The PDK used here is ASAP7 with modified .lib files: the timing, capacitance and power values were changed, while the .lef, .gds and wire RC files are unchanged. All results below are for the modified .lib, and differ from what the original PDK gives.

<file path="config.mk">
export PLATFORM = asap7
export DESIGN_NAME = spi_master_tx
export DESIGN_NICKNAME = d
export VERILOG_FILES = /design/src/rtl/spi_master_tx.sv
export SDC_FILE = /design/constraint.sdc
export NUM_CORES = 1
export LEC_CHECK = 0
export ABC_CLOCK_PERIOD_IN_PS = 330
export BC_NLDM_LIB_FILES = /design/modified/asap7sc7p5t_AO_RVT_FF_nldm_211120.lib /design/modified/asap7sc7p5t_INVBUF_RVT_FF_nldm_220122.lib /design/modified/asap7sc7p5t_OA_RVT_FF_nldm_211120.lib /design/modified/asap7sc7p5t_SIMPLE_RVT_FF_nldm_211120.lib /design/modified/asap7sc7p5t_SEQ_RVT_FF_nldm_220123.lib
export BUFFER_PORTS_ARGS = -buffer_cell BUFx2_ASAP7_75t_R
export CAP_MARGIN = 30
export CORE_MARGIN = 1
export CORE_UTILIZATION = 40
export CORNER = BC
export CTS_BUF_LIST = BUFx8_ASAP7_75t_R
export DETAILED_ROUTE_END_ITERATION = 8
export SYNTH_ARGS = -nofsm -noshare
export SYNTH_HDL_FRONTEND = slang
export SYNTH_SLANG_ARGS = --single-unit
</file>
<file path="constraint.sdc">
# times in ps, capacitances in fF
create_clock -name clk_i -period 330 [get_ports clk_i]
set_clock_uncertainty 15 [all_clocks]
set_input_delay 66 -clock clk_i [delete_from_list [all_inputs] [get_ports clk_i]]
set_output_delay 66 -clock clk_i [all_outputs]
set_load 10 [all_outputs]
</file>
<file path="src/rtl/spi_master_tx.sv">
// Mode-0 SPI master byte engine: valid/ready byte input, MSB-first serialiser, divided sclk.
// Optional feature macro: SPI_MASTER_TX_LOOPBACK_EN (receive shifter samples mosi_o instead of miso_i).
module spi_master_tx #(
    parameter int CLK_DIV = 4
) (
    input  logic       clk_i,
    input  logic       rst_n_i,
    input  logic [7:0] tx_data_i,
    input  logic       tx_valid_i,
    output logic       tx_ready_o,
    output logic [7:0] rx_data_o,
    output logic       rx_valid_o,
    output logic       sclk_o,
    output logic       cs_n_o,
    output logic       mosi_o,
    input  logic       miso_i,
    output logic       busy_o,
    output logic [1:0] state_o
);

    // Handshake: a byte moves when tx_valid_i && tx_ready_o on a rising clk_i edge.
    // tx_ready_o is high in IDLE and in the single end-of-byte window cycle.
    typedef enum logic [1:0] {
        IDLE  = 2'd0,
        SETUP = 2'd1,
        SHIFT = 2'd2,
        HOLD  = 2'd3
    } state_e;

    localparam logic [7:0] DIV_LAST = 8'(CLK_DIV - 1);

    state_e     state_q, state_d;
    logic [7:0] div_q, div_d;
    logic [2:0] cnt_q, cnt_d;
    logic       sclk_q, sclk_d;
    logic       cs_n_q, cs_n_d;
    logic       mosi_q, mosi_d;
    logic [6:0] tx_sh_q, tx_sh_d;
    logic [6:0] rx_sh_q, rx_sh_d;
    logic [7:0] rx_data_q, rx_data_d;
    logic       rx_valid_q, rx_valid_d;

    logic       sample_bit;
    logic       div_term;
    logic       eob_window;
    logic       handshake;

`ifdef SPI_MASTER_TX_LOOPBACK_EN
    logic unused_miso;
    assign unused_miso = miso_i;
    assign sample_bit  = mosi_q;
`else
    assign sample_bit  = miso_i;
`endif

    assign div_term   = (div_q == DIV_LAST);
    assign eob_window = (state_q == SHIFT) && sclk_q && (cnt_q == 3'd0) && div_term;
    assign tx_ready_o = (state_q == IDLE) || eob_window;
    assign handshake  = tx_valid_i && tx_ready_o;

    always_comb begin
        state_d    = state_q;
        div_d      = div_q;
        cnt_d      = cnt_q;
        sclk_d     = sclk_q;
        cs_n_d     = cs_n_q;
        mosi_d     = mosi_q;
        tx_sh_d    = tx_sh_q;
        rx_sh_d    = rx_sh_q;
        rx_data_d  = rx_data_q;
        rx_valid_d = 1'b0;

        case (state_q)
            IDLE: begin
                div_d = 8'd0;
                if (handshake) begin
                    tx_sh_d = tx_data_i[6:0];
                    mosi_d  = tx_data_i[7];
                    cs_n_d  = 1'b0;
                    cnt_d   = 3'd7;
                    state_d = SETUP;
                end
            end
            SETUP: begin
                if (div_term) begin
                    div_d   = 8'd0;
                    sclk_d  = 1'b1;
                    rx_sh_d = {rx_sh_q[5:0], sample_bit};
                    state_d = SHIFT;
                end else begin
                    div_d = div_q + 8'd1;
                end
            end
            SHIFT: begin
                if (!div_term) begin
                    div_d = div_q + 8'd1;
                end else begin
                    div_d = 8'd0;
                    if (!sclk_q) begin
                        sclk_d  = 1'b1;
                        rx_sh_d = {rx_sh_q[5:0], sample_bit};
                        if (cnt_q == 3'd0) begin
                            rx_data_d  = {rx_sh_q, sample_bit};
                            rx_valid_d = 1'b1;
                        end
                    end else begin
                        sclk_d = 1'b0;
                        if (cnt_q != 3'd0) begin
                            cnt_d   = cnt_q - 3'd1;
                            mosi_d  = tx_sh_q[6];
                            tx_sh_d = {tx_sh_q[5:0], 1'b0};
                        end else if (tx_valid_i) begin
                            // Back-to-back byte: reload without leaving SHIFT, cs_n stays low.
                            tx_sh_d = tx_data_i[6:0];
                            mosi_d  = tx_data_i[7];
                            cnt_d   = 3'd7;
                        end else begin
                            mosi_d  = 1'b0;
                            state_d = HOLD;
                        end
                    end
                end
            end
            HOLD: begin
                if (div_term) begin
                    div_d   = 8'd0;
                    cs_n_d  = 1'b1;
                    state_d = IDLE;
                end else begin
                    div_d = div_q + 8'd1;
                end
            end
            default: begin
                state_d = IDLE;
            end
        endcase
    end

    always_ff @(posedge clk_i or negedge rst_n_i) begin
        if (!rst_n_i) begin
            state_q    <= IDLE;
            div_q      <= 8'd0;
            cnt_q      <= 3'd7;
            sclk_q     <= 1'b0;
            cs_n_q     <= 1'b1;
            mosi_q     <= 1'b0;
            tx_sh_q    <= 7'd0;
            rx_sh_q    <= 7'd0;
            rx_data_q  <= 8'd0;
            rx_valid_q <= 1'b0;
        end else begin
            state_q    <= state_d;
            div_q      <= div_d;
            cnt_q      <= cnt_d;
            sclk_q     <= sclk_d;
            cs_n_q     <= cs_n_d;
            mosi_q     <= mosi_d;
            tx_sh_q    <= tx_sh_d;
            rx_sh_q    <= rx_sh_d;
            rx_data_q  <= rx_data_d;
            rx_valid_q <= rx_valid_d;
        end
    end

    assign sclk_o     = sclk_q;
    assign cs_n_o     = cs_n_q;
    assign mosi_o     = mosi_q;
    assign rx_data_o  = rx_data_q;
    assign rx_valid_o = rx_valid_q;
    assign busy_o     = (state_q != IDLE);
    assign state_o    = state_q;

endmodule
</file>
<file path="asap7_excerpts/config.mk">
# Some lines of asap7/config.mk
# The design's config.mk overrides what is set with ?=.
export DONT_USE_CELLS          = *x1p*_ASAP7* *xp*_ASAP7*
export DONT_USE_CELLS          += SDF* ICG*
export PLACE_DENSITY ?= 0.60
export MIN_ROUTING_LAYER       ?= M2
export MIN_CLK_ROUTING_LAYER   ?= M4
export MAX_ROUTING_LAYER       ?= M7
</file>
<file path="asap7_excerpts/tech.lef">
# Some lines of asap7/lef/asap7_tech_1x_201209.lef
LAYER M2
  TYPE ROUTING ;
  DIRECTION HORIZONTAL ;
  WIDTH 0.018 ;
  PITCH 0.045 0.036 ;
END M2
LAYER M3
  TYPE ROUTING ;
  DIRECTION VERTICAL ;
  PITCH 0.036 ;
  WIDTH 0.018 ;
END M3
LAYER M4
  TYPE ROUTING ;
  DIRECTION HORIZONTAL ;
  PITCH 0.048 ;
  WIDTH 0.024 ;
END M4
LAYER M5
  TYPE ROUTING ;
  DIRECTION VERTICAL ;
  PITCH 0.048 ;
  WIDTH 0.024 ;
END M5
LAYER M6
  TYPE ROUTING ;
  DIRECTION HORIZONTAL ;
  PITCH 0.064 ;
  WIDTH 0.032 ;
END M6
LAYER M7
  TYPE ROUTING ;
  DIRECTION VERTICAL ;
  PITCH 0.064 ;
  WIDTH 0.032 ;
  TYPE ROUTING ;
  DIRECTION VERTICAL ;
END M7
# Some lines of asap7/lef/asap7sc7p5t_28_R_1x_220121a.lef
SITE asap7sc7p5t
  CLASS CORE ;
  SIZE 0.054 BY 0.270 ;
END asap7sc7p5t
</file>
<file path="asap7_excerpts/setRC.tcl">
# Some lines of asap7/setRC.tcl
# Resistance in kohm and capacitance in fF, per um of wire. Final timing uses extracted values instead.
set_layer_rc -layer M2 -resistance 4.62311E-02 -capacitance 1.84542E-01
set_layer_rc -layer M3 -resistance 3.63251E-02 -capacitance 1.53955E-01
set_layer_rc -layer M4 -resistance 2.03083E-02 -capacitance 1.89434E-01
set_layer_rc -layer M5 -resistance 1.93005E-02 -capacitance 1.71593E-01
set_layer_rc -layer M6 -resistance 1.18619E-02 -capacitance 1.76146E-01
set_layer_rc -layer M7 -resistance 1.25311E-02 -capacitance 1.47030E-01
set_wire_rc -signal -resistance 3.23151E-02 -capacitance 1.73323E-01
set_wire_rc -clock -resistance 5.13971E-02 -capacitance 1.44549E-01
</file>
<file path="asap7_excerpts/modified/cells.lib">
/* modified .lib (not the original values) */
/* An excerpt, not the whole library; the values are the modified ones that the flow read. Cells:
   for some kinds of gate, the type with the most instances after synthesis. Some cells of the worst
   setup path after layout are included. Some of that path's arcs have their delay table, with only
   the index points near the path's slews and loads. Where several tables fit an arc's edges, the
   slowest sets its delay; tables that set no delay on this path are left out. The other tables are
   samples, cut to their first index points. Units and nominal conditions, the same in each file,
   are given once. Other cells, attributes and tables are omitted. */
/* /design/modified/asap7sc7p5t_AO_RVT_FF_nldm_211120.lib (modified) */
library (asap7sc7p5t_AO_RVT_FF_nldm_211120) {
  delay_model : table_lookup;
  capacitive_load_unit (1,ff);
  leakage_power_unit : "1pW";
  time_unit : "1ps";
  voltage_unit : "1V";
  input_threshold_pct_fall : 50;
  input_threshold_pct_rise : 50;
  nom_voltage : 0.77;
  output_threshold_pct_fall : 50;
  output_threshold_pct_rise : 50;
  slew_lower_threshold_pct_fall : 10;
  slew_lower_threshold_pct_rise : 10;
  slew_upper_threshold_pct_fall : 90;
  slew_upper_threshold_pct_rise : 90;
  lu_table_template (delay_template_7x7_x1) {
    variable_1 : input_net_transition;
    variable_2 : total_output_net_capacitance;
  }
  power_lut_template (power_template_7x7_x1) {
    variable_1 : input_transition_time;
    variable_2 : total_output_net_capacitance;
  }
  cell (AO32x1_ASAP7_75t_R) {
    area : 0.11664;
    pin (Y) {
      direction : output;
      function : "(A1 * A2 * A3) + (B1 * B2)";
      max_capacitance : 46.08;
      timing () {
        related_pin : "A3";
        timing_sense : positive_unate;
        timing_type : combinational;
        when : "(A1 * A2 * B1 * !B2)";
        cell_rise (delay_template_7x7_x1) {
          index_1 ("10, 20, 40");
          index_2 ("0.72, 1.44, 2.88");
          values ( \
            "19.1856, 22.0188, 26.858", \
            "20.5084, 23.3588, 28.2125", \
            "22.5104, 25.4047, 30.3313" \
          );
        }
      }
    }
    pin (A1) {
      direction : input;
      capacitance : 0.511458;
    }
    pin (A2) {
      direction : input;
      capacitance : 0.432158;
    }
    pin (A3) {
      direction : input;
      capacitance : 0.476052;
    }
    pin (B1) {
      direction : input;
      capacitance : 0.447036;
    }
    pin (B2) {
      direction : input;
      capacitance : 0.407642;
    }
  }
  cell (AOI21x1_ASAP7_75t_R) {
    area : 0.11664;
    leakage_power () {
      value : 48.4756;
    }
    pin (Y) {
      direction : output;
      function : "(!A1 * !B) + (!A2 * !B)";
      max_capacitance : 23.04;
      internal_power () {
        related_pin : "B";
        when : "(!A1 * !A2)";
        rise_power (power_template_7x7_x1) {
          index_1 ("5, 10, 20");
          index_2 ("0.36, 0.72");
          values ( \
            "0.539168, 0.547106", \
            "0.530094, 0.534498", \
            "0.537141, 0.538716" \
          );
        }
      }
    }
    pin (A1) {
      direction : input;
      capacitance : 1.14061;
    }
    pin (A2) {
      direction : input;
      capacitance : 1.00259;
    }
    pin (B) {
      direction : input;
      capacitance : 1.14229;
    }
  }
}
/* /design/modified/asap7sc7p5t_INVBUF_RVT_FF_nldm_220122.lib (modified) */
library (asap7sc7p5t_INVBUF_RVT_FF_nldm_211120) {
  lu_table_template (delay_template_7x7_x1) {
    variable_1 : input_net_transition;
    variable_2 : total_output_net_capacitance;
  }
  cell (BUFx6f_ASAP7_75t_R) {
    area : 0.1458;
    leakage_power () {
      value : 211.353;
    }
    pin (Y) {
      direction : output;
      function : "A";
      max_capacitance : 184.32;
      timing () {
        related_pin : "A";
        timing_sense : positive_unate;
        timing_type : combinational;
        cell_rise (delay_template_7x7_x1) {
          index_1 ("10, 20, 40");
          index_2 ("2.88, 5.76, 11.52");
          values ( \
            "20.6634, 23.4014, 28.1188", \
            "24.7704, 27.5402, 32.278", \
            "30.397, 33.2443, 38.1009" \
          );
        }
      }
    }
    pin (A) {
      direction : input;
      capacitance : 1.15985;
    }
  }
  cell (INVx1_ASAP7_75t_R) {
    area : 0.04374;
    leakage_power () {
      value : 18.5912;
    }
    pin (Y) {
      direction : output;
      function : "!A";
      max_capacitance : 46.08;
      timing () {
        related_pin : "A";
        timing_sense : negative_unate;
        timing_type : combinational;
        cell_rise (delay_template_7x7_x1) {
          index_1 ("5, 10");
          index_2 ("0.72, 1.44, 2.88");
          values ( \
            "8.64874, 11.9373, 18.3768", \
            "11.11, 14.7376, 21.1482" \
          );
        }
      }
    }
    pin (A) {
      direction : input;
      capacitance : 0.533298;
    }
  }
}
/* /design/modified/asap7sc7p5t_OA_RVT_FF_nldm_211120.lib (modified) */
library (asap7sc7p5t_OA_RVT_FF_nldm_211120) {
  lu_table_template (delay_template_7x7_x1) {
    variable_1 : input_net_transition;
    variable_2 : total_output_net_capacitance;
  }
  cell (OA21x2_ASAP7_75t_R) {
    area : 0.10206;
    leakage_power () {
      value : 100.634;
    }
    pin (Y) {
      direction : output;
      function : "(A1 * B) + (A2 * B)";
      max_capacitance : 92.16;
      timing () {
        related_pin : "A1";
        timing_sense : positive_unate;
        timing_type : combinational;
        cell_rise (delay_template_7x7_x1) {
          index_1 ("5, 10");
          index_2 ("1.44, 2.88, 5.76");
          values ( \
            "25.406, 29.5166, 36.5578", \
            "27.7799, 31.8915, 38.9272" \
          );
        }
      }
    }
    pin (A1) {
      direction : input;
      capacitance : 0.494686;
    }
    pin (A2) {
      direction : input;
      capacitance : 0.518792;
    }
    pin (B) {
      direction : input;
      capacitance : 0.509057;
    }
  }
}
/* /design/modified/asap7sc7p5t_SIMPLE_RVT_FF_nldm_211120.lib (modified) */
library (asap7sc7p5t_SIMPLE_RVT_FF_nldm_250407) {
  lu_table_template (delay_template_7x7) {
    variable_1 : input_net_transition;
    variable_2 : total_output_net_capacitance;
  }
  power_lut_template (power_template_7x7) {
    variable_1 : input_transition_time;
    variable_2 : total_output_net_capacitance;
  }
  cell (AND3x1_ASAP7_75t_R) {
    area : 0.08748;
    cell_leakage_power : 54.1651;
    leakage_power () {
      value : 54.1651;
    }
    pin (Y) {
      direction : output;
      function : "(A * B * C)";
      max_capacitance : 46.08;
    }
    pin (A) {
      direction : input;
      capacitance : 0.646789;
    }
    pin (B) {
      direction : input;
      capacitance : 0.606323;
    }
    pin (C) {
      direction : input;
      capacitance : 0.638963;
    }
  }
  cell (AND4x2_ASAP7_75t_R) {
    area : 0.11664;
    pin (Y) {
      direction : output;
      function : "(A * B * C * D)";
      max_capacitance : 92.16;
      timing () {
        related_pin : "C";
        timing_sense : positive_unate;
        timing_type : combinational;
        cell_rise (delay_template_7x7) {
          index_1 ("10, 20, 40");
          index_2 ("1.44, 2.88");
          values ( \
            "31.0454, 34.8406", \
            "32.7263, 36.5182", \
            "35.707, 39.5777" \
          );
        }
      }
    }
    pin (A) {
      direction : input;
      capacitance : 0.65028;
    }
    pin (B) {
      direction : input;
      capacitance : 0.607506;
    }
    pin (C) {
      direction : input;
      capacitance : 0.605253;
    }
    pin (D) {
      direction : input;
      capacitance : 0.622807;
    }
  }
  cell (NAND2x1_ASAP7_75t_R) {
    area : 0.08748;
    cell_leakage_power : 56.9578;
    leakage_power () {
      value : 56.9578;
    }
    pin (Y) {
      direction : output;
      function : "(!A) + (!B)";
      max_capacitance : 46.08;
      timing () {
        related_pin : "A";
        timing_sense : negative_unate;
        timing_type : combinational;
        cell_rise (delay_template_7x7) {
          index_1 ("5, 10, 20");
          index_2 ("0.72, 1.44");
          values ( \
            "10.0039, 12.5868", \
            "12.1182, 14.7166", \
            "15.8596, 18.9513" \
          );
        }
      }
      internal_power () {
        related_pin : "B";
        rise_power (power_template_7x7) {
          index_1 ("5, 10");
          index_2 ("0.72, 1.44, 2.88");
          values ( \
            "0.238273, 0.260509, 0.280855", \
            "0.217319, 0.236611, 0.259051" \
          );
        }
      }
    }
    pin (A) {
      direction : input;
      capacitance : 1.04661;
    }
    pin (B) {
      direction : input;
      capacitance : 1.04813;
    }
  }
  cell (NOR2x1_ASAP7_75t_R) {
    area : 0.08748;
    cell_leakage_power : 45.4142;
    leakage_power () {
      value : 45.4142;
    }
    pin (Y) {
      direction : output;
      function : "(!A * !B)";
      max_capacitance : 46.08;
      timing () {
        related_pin : "A";
        timing_sense : negative_unate;
        timing_type : combinational;
        cell_rise (delay_template_7x7) {
          index_1 ("5, 10");
          index_2 ("0.72, 1.44");
          values ( \
            "8.44325, 10.794", \
            "9.95984, 12.3856" \
          );
        }
      }
    }
    pin (A) {
      direction : input;
      capacitance : 0.958707;
    }
    pin (B) {
      direction : input;
      capacitance : 0.971687;
    }
  }
  cell (OR2x2_ASAP7_75t_R) {
    area : 0.08748;
    cell_leakage_power : 114.275;
    leakage_power () {
      value : 114.275;
    }
    pin (Y) {
      direction : output;
      function : "(A) + (B)";
      max_capacitance : 92.16;
      timing () {
        related_pin : "A";
        timing_sense : positive_unate;
        timing_type : combinational;
        cell_rise (delay_template_7x7) {
          index_1 ("5, 10, 20");
          index_2 ("1.44, 2.88");
          values ( \
            "18.8545, 21.9635", \
            "20.9146, 24.0156", \
            "24.7974, 27.8982" \
          );
        }
      }
    }
    pin (A) {
      direction : input;
      capacitance : 0.551154;
    }
    pin (B) {
      direction : input;
      capacitance : 0.54916;
    }
  }
  cell (TIEHIx1_ASAP7_75t_R) {
    area : 0.04374;
    cell_leakage_power : 0.821604;
    leakage_power () {
      value : 0.821604;
    }
    pin (H) {
      direction : output;
      function : "1";
    }
  }
  cell (XOR2x2_ASAP7_75t_R) {
    area : 0.16038;
    cell_leakage_power : 96.2092;
    leakage_power () {
      value : 96.2092;
    }
    pin (Y) {
      direction : output;
      function : "(A * !B) + (!A * B)";
      max_capacitance : 92.16;
      timing () {
        related_pin : "A";
        timing_sense : non_unate;
        timing_type : combinational;
        cell_rise (delay_template_7x7) {
          index_1 ("5, 10");
          index_2 ("1.44, 2.88, 5.76");
          values ( \
            "39.1964, 43.5832, 51.0507", \
            "41.6862, 46.08, 53.546" \
          );
        }
      }
    }
    pin (A) {
      direction : input;
      capacitance : 0.716995;
    }
    pin (B) {
      direction : input;
      capacitance : 0.778853;
    }
  }
}
/* /design/modified/asap7sc7p5t_SEQ_RVT_FF_nldm_220123.lib (modified) */
library (asap7sc7p5t_SEQ_RVT_FF_nldm_220123) {
  lu_table_template (delay_template_7x7) {
    variable_1 : input_net_transition;
    variable_2 : total_output_net_capacitance;
  }
  power_lut_template (passive_power_template_7x1) {
    variable_1 : input_transition_time;
  }
  cell (DFFASRHQNx1_ASAP7_75t_R) {
    area : 0.37908;
    leakage_power () {
      value : 141.097;
    }
    pin (QN) {
      direction : output;
      function : "IQN";
      max_capacitance : 46.08;
      timing () {
        related_pin : "CLK";
        timing_sense : non_unate;
        timing_type : rising_edge;
        cell_rise (delay_template_7x7) {
          index_1 ("10, 20");
          index_2 ("1.44, 2.88");
          values ( \
            "65.9416, 75.0984", \
            "70.1934, 79.3495" \
          );
        }
      }
    }
    pin (CLK) {
      direction : input;
      capacitance : 0.422648;
      internal_power () {
        when : "(!D * !RESETN * !SETN * !QN)";
        rise_power (passive_power_template_7x1) {
          index_1 ("5, 10, 20");
          values ( \
            "0.40809, 0.402185, 0.396466" \
          );
        }
      }
    }
    pin (D) {
      direction : input;
      capacitance : 0.52368;
    }
    pin (RESETN) {
      direction : input;
      capacitance : 0.674444;
    }
    pin (SETN) {
      direction : input;
      capacitance : 0.978146;
    }
    ff (IQN,IQNN) {
      clear : "!SETN";
      clocked_on : "CLK";
      next_state : "!D";
      preset : "!RESETN";
    }
  }
}
</file>
The following results are with the modified .lib, not the original.
# Yosys cells after proc, flatten, opt, wreduce, memory -nomap -nowiden
# Cells that the tools add are included.
# Widths: inputs -> output; s select.
# word_totals
n_memories	0
output_inout_bits	16
regBits	39
input_bits	12
wordCells	88
mem_bits_rw	0
latchBits	0
romBits	0
# op_classes
n_bitwise	1
eq_ne	13
n_reduce_logical	20
multipliers	0
n_mux	42
n_addsub	2
n_shift	0
n_div	0
order_cmp	0
# op_table
operator	n
$mux 7	8
$pmux 7 s2	2
$ne 2x2->1 const B	8
$pmux 8 s2	1
$mux 3	5
$mux 2	7
$mux 1	13
$reduce_and 4->1	3
$add 8x1->8 const B	1
$eq 8x2->1 const B	1
$mux 8	1
$pmux 2 s4	1
$reduce_bool 2->1	4
$reduce_and 7->1	1
$pmux 1 s2	3
$pmux 3 s2	1
$reduce_and 3->1	2
$reduce_and 5->1	1
$eq 2x2->1 const B	2
$logic_and 1x1->1	4
$logic_not 3->1	1
$ne 3x2->1 const B	1
$reduce_bool 3->1	1
$reduce_or 3->1	1
other kinds (5)	5

# Depth between registers and ports, before layout
# depth
depth_word	8
mapped_depth	8
mapped_depth_nobuf	5

# Worst setup path after synthesis
# OpenSTA, ideal clock, no wires.
# synth_timing
path_type	register to register
startpoint	register sclk_q (netlist: sclk_o)
endpoint	register tx_sh_q[0]
synth_period_minus_slack_ps	321.3
n_path_buf	1
setup_slack_ps	8.7
t_arrival_ps	283.1
required_ps	291.9
path_stages_with_launch	7
setup_ps	23.1
path_cell_list	DFFASRHQNx1 > INVx1 > AND3x1 > AO32x2 > BUFx6f > AND4x2 > AO21x2
# synth_between
elab_chain_len	7
elab_cells_between_ends	8
cone_classes	2 x eq/ne; 6 x reduce/logical
# synth_lines
item	line	text
start: declaration	35	logic sclk_q, sclk_d;
start signal: assignment	155	sclk_q <= sclk_d;
$logic_and 1x1->1 (3 in a row)	57	assign eob_window = (state_q == SHIFT) && sclk_q && (cnt_q == 3'd0) && div_term;
$logic_or 1x1->1	58	assign tx_ready_o = (state_q == IDLE) || eob_window;
$logic_and 1x1->1	59	assign handshake = tx_valid_i && tx_ready_o;
$ne 2x2->1 (no source line)	--	
$reduce_and 5->1 (no source line) *	--	
end signal: assignment	158	tx_sh_q <= tx_sh_d;
end: declaration	38	logic [6:0] tx_sh_q, tx_sh_d;
# Every way passes the cells marked *; elsewhere a longest branch is shown, timed or not.
# A chain may end at the register's enable or synchronous reset.

# Worst setup path after layout
# layout_timing
startpoint	register div_q[4]
endpoint	output port tx_ready_o
# layout_between
elab_chain_len	3
# layout_lines
item	line	text
start: declaration	33	logic [7:0] div_q, div_d;
start signal: assignment	153	div_q <= div_d;
$eq 8x2->1	56	assign div_term = (div_q == DIV_LAST);
$logic_and 1x1->1	57	
$logic_or 1x1->1	58	
end: declaration	10	output logic tx_ready_o,
# Every way passes these cells.

# Cells and area after synthesis, for the excerpt's cell types
# synth_cell_usage
cell_type	n	total_area_um2
DFFASRHQNx1	39	14.784
NAND2x1	22	1.925
INVx1	21	0.919
AOI21x1	14	1.633
AND3x1	11	0.962
OA21x2	9	0.919
OR2x2	8	0.700
AND4x2	6	0.700
XOR2x2	3	0.481
BUFx6f	3	0.437
NOR2x1	3	0.262
AO32x1	2	0.233
TIEHIx1	1	0.044
other types (19)	45	4.826
all cells	187	28.825

# Slew, load and delay along the final worst setup path
# Loads are pin plus wire capacitance. Wire resistance can move a delay away from a plain table lookup.
# layout_launch
path_type	register to output
launch_clock_arrival_ps	59.0
# layout_path_arcs
cell_type	arc	edges	input_wire_delay_ps	input_slew_ps	output_load_fF	cell_delay_ps	t_out_ps
DFFASRHQNx1	CLK to QN	rise to rise	0.0	18.2	1.92	72.4	131.4
AND4x1	A to Y	rise to rise	0.3	34.1	1.40	32.7	164.4
AND4x2	C to Y	rise to rise	0.1	17.3	1.27	31.8	196.3
AO32x1	A3 to Y	rise to rise	0.1	13.8	1.27	21.8	218.2
BUFx6f	A to Y	rise to rise	0.1	14.2	10.23	28.2	246.6
# layout_path_end
t_arrival_ps	247.8
required_ps	249.0
setup_slack_ps	1.2

The following results are with the modified .lib, not the original.
==> results.txt <==
- HPWL after detailed placement: 348 µm
- For the finished layout, the period the worst path requires is 329 ps.
- Summed over all failing endpoints, the final setup total negative slack is 0 ps.
* Fin. Hold Viols: 1
- M4 wirelength from detailed routing: 39 µm
- I/O Pins: 28
- Dividing the detail-routed wire length by the instance count gives 1.43 µm.
- Power per cell area: 24500 nW/µm²
* Detailed router's first-iteration violation count: 17
* Kind of launch point of the worst setup path: flop
* Final net count: 285
* Biggest fanout along the worst timing path: 2
- Delay of the slowest critical-path stage: 72 ps
- Sum of routed wire segments on M2: 176 µm
- Transition time at the pin with the least slew margin: 118 ps
- Cell family contributing the most delay on the critical path: flip-flops
- Dividing the final minimum period by the clock period gives 99.6%.
- Clock tree from TritonCTS: built
* Power after layout: 0.893 mW
* Max-cap violations: 0
- The congestion estimate from routability-driven global placement came to 0.531.
- Count of mapped cells out of synthesis: 187
* Setup Slack @ Placement: 26.2 ps
- Seq/Total Area, Yosys: 51.3%
- Remaining antenna violation count after routing: 0
- Data on the critical path arrives at its endpoint at 248 ps.
* Number of endpoints failing setup at the final stage: 0
* Flip-flop and latch count after synthesis: 39
* Outcome: complete, but fails checks
- The setup path with the least slack is of type flop to primary output.
* Number of buffers added on ports: 27
- Across all setup checks in the final design, the least slack found is 1.20 ps.
- The signal on the critical path passes through AND4x1 > AND4x2 > AO32x1 > BUFx6f.
- Number of distinct library cell variants in the gate-level netlist after synthesis: 32
- Largest net degree at the start of global routing: 25
- Using the TritonRoute via totals, the vias-per-cell ratio works out to 5.74.
* DR pass1 iterations: 2
- For this run, the number of Yosys warnings is 1.
- Number of global-route vias before repair: 1891
* Count of clock tree sinks: 39
* Residual overflow from global routing: 0
- Minimum hold slack: -0.241 ps
* Placeable core region: 70.5 µm²
- Highest clock rate: 3040 MHz
- DIE WIDTH: 10.5 µm
* Number of diodes added for antenna fixing: 0
- The worst hold path belongs to the class input pin to async pin.
- The die covers 110 µm².
- Via count of the routed design: 1929
- Number of buffers inserted by hold repair at cts: 0
- After filler insertion, the fill cell instance count of the layout stands at 390.
* First-pass GRT wire length: 806 µm
* Reg clk slew, reported paths: 18 ps
- Post-placement cell area: 34.1 µm²
- Syn Std Cell Area: 28.8 µm²
- Layout Cells excl Fill: 336
* Placed instance count: 315
- In the detailed route, the total length drawn on M3 is 250 µm.
* Later-pin clock latency in the skew report: 59 ps
- Overall track demand over capacity in global routing: 5.68%
* Worst slew slack as a fraction of its limit: 63.3%
- The finished cells cover 36.5 µm².
- Summed over all cells, the static leakage comes to 14.9 nW.
* Root buffer cell: BUFx8_ASAP7_75t_R
- DRC violations left: 0
- The H-tree was split into 2 levels.
- After synthesis, the mean cell area works out to 0.154 µm².
- Across the whole layout, storage elements account for 14.8 µm².
- Worst vdd ir: 0.00603 V
* Post-detailed-routing wire length: 482 µm
* Maximum root-to-sink buffer count: 2
* Total area of multi-input combinational cells: 12.1 µm²
- For this run, the leading register cell type out of synthesis is DFFASRHQNx1_ASAP7_75t_R.
- Setup repair after global routing could not meet its margin everywhere.
* Area grow syn2layout: 26.7%
- Worst path bufs/invs: 1
* CP max stage cell: DFFASRHQNx1_ASAP7_75t_R
- Share of cells above drive strength 1: 38.3%
- Cells fill 51.8% of the core in the end.
* Floorplan die height: 10.5 µm
- Max-slew violations: 0
* Proportion of synthesized flip-flops having asynchronous set or reset: 100%
- The worst setup path is captured at a primary output.
* Standard-cell row count: 31
- STA puts the critical path data required time at 249 ps.
- Total CTS buffers: 5
- For this configuration, the core starts out at a cell density of 40.9%.
* Violated checks: negative hold slack
[layout by cell type (no fill, tap or decap), drive strengths merged]
cell,synthesis,layout
AND2,10,10
AND3,12,12
AND4,10,10
AND5,2,2
AO21,6,6
AO32,3,3
AOI21,14,14
AOI211,1,1
BUF,7,53
DFFASRHQN,39,39
INV,23,26
NAND2,24,24
NOR2,3,3
OA21,9,9
OA211,2,2
OA22,2,2
OAI21,1,1
OR2,8,8
OR3,3,3
OR4,2,2
TIEHI,1,39
XNOR2,2,2
XOR2,3,3
[cell families after synthesis]
kind of cell              after synthesis  synth area share, %
and+or+nand+nor                        74                 24.4
buffers and inverters                  30                 6.58
other                                   1                0.152
AOI/OAI and AO/OA                      38                 14.8
xor gates and xnor gates                5                 2.78
DFF                                    39                 51.3
[synth_stat cells, types with 4 or more instances]
| cell type | n | share of area [%] |
|---|---|---|
| AND3x1_ASAP7_75t_R | 11 | 3.3 |
| OA21x2_ASAP7_75t_R | 9 | 3.2 |
| AO21x1_ASAP7_75t_R | 5 | 1.5 |
| AOI21x1_ASAP7_75t_R | 14 | 5.7 |
| AND2x2_ASAP7_75t_R | 10 | 3.0 |
| OR2x2_ASAP7_75t_R | 8 | 2.4 |
| DFFASRHQNx1_ASAP7_75t_R | 39 | 51 |
| NAND2x1_ASAP7_75t_R | 22 | 6.7 |
| AND4x2_ASAP7_75t_R | 6 | 2.4 |
| AND4x1_ASAP7_75t_R | 4 | 1.4 |
| INVx1_ASAP7_75t_R | 21 | 3.2 |
[where the power goes]
group / total (mW) / internal (mW) / switching (mW)
clock: 0.129 / 0.0710 / 0.0576
combinational: 0.434 / 0.228 / 0.205
sequential: 0.331 / 0.283 / 0.0479
[repair_timing]
item                                    in CTS  in global routing
setup buffers                                9                  4
endpoints found under the setup margin       4                  3
resized for setup                            4                  2
pin swaps                                    1                  3
gates cloned                                 0                  0
[worst paths after layout]
path / startpoint / end / slack [ps] / cells past startpoint
max: div_q[4] / tx_ready_o / 1 / 4
min: rst_n_i / tx_sh_q[0] / -0.2 / 1
max reg2reg: div_q[4] / rx_data_o[1] / 14 / 5
min reg2reg: tx_sh_q[3] / tx_sh_q[3] / 43 / 1
max in group asynchronous: rst_n_i / state_o[1] / 206 / 2
min in group clk_i: miso_i / rx_data_o[0] / 6 / 2
[sequential cells by signal, indices dropped and copies added (netlist names), 2 cells and up]
signal and flops:
div_q 8, rx_data_o 8, rx_sh_q 7, tx_sh_q 7, cnt_q 3, state_o 2
[metal layers]
| metal | part of all wire, % | track usage (%) |
|---|---|---|
| M4 | 8.1 | 2.35 |
| M6 | 0 | 0 |
| M5 | 3.1 | 2.14 |
| M7 | 0 | 0 |
| M3 | 52 | 12.0 |
| M2 | 37 | 11.3 |
[final cells by class]
type / instances / area share (%)
tie: 39 / 4.67
multi-input combinational: 117 / 33.1
sequential: 39 / 40.5
clock buffer: 5 / 2.40
clock inverter: 3 / 0.639
tap: 62 / 4.95
inverter: 23 / 2.95
timing repair buffer: 48 / 10.8
Note: power is estimated with default switching activity, not from simulation.
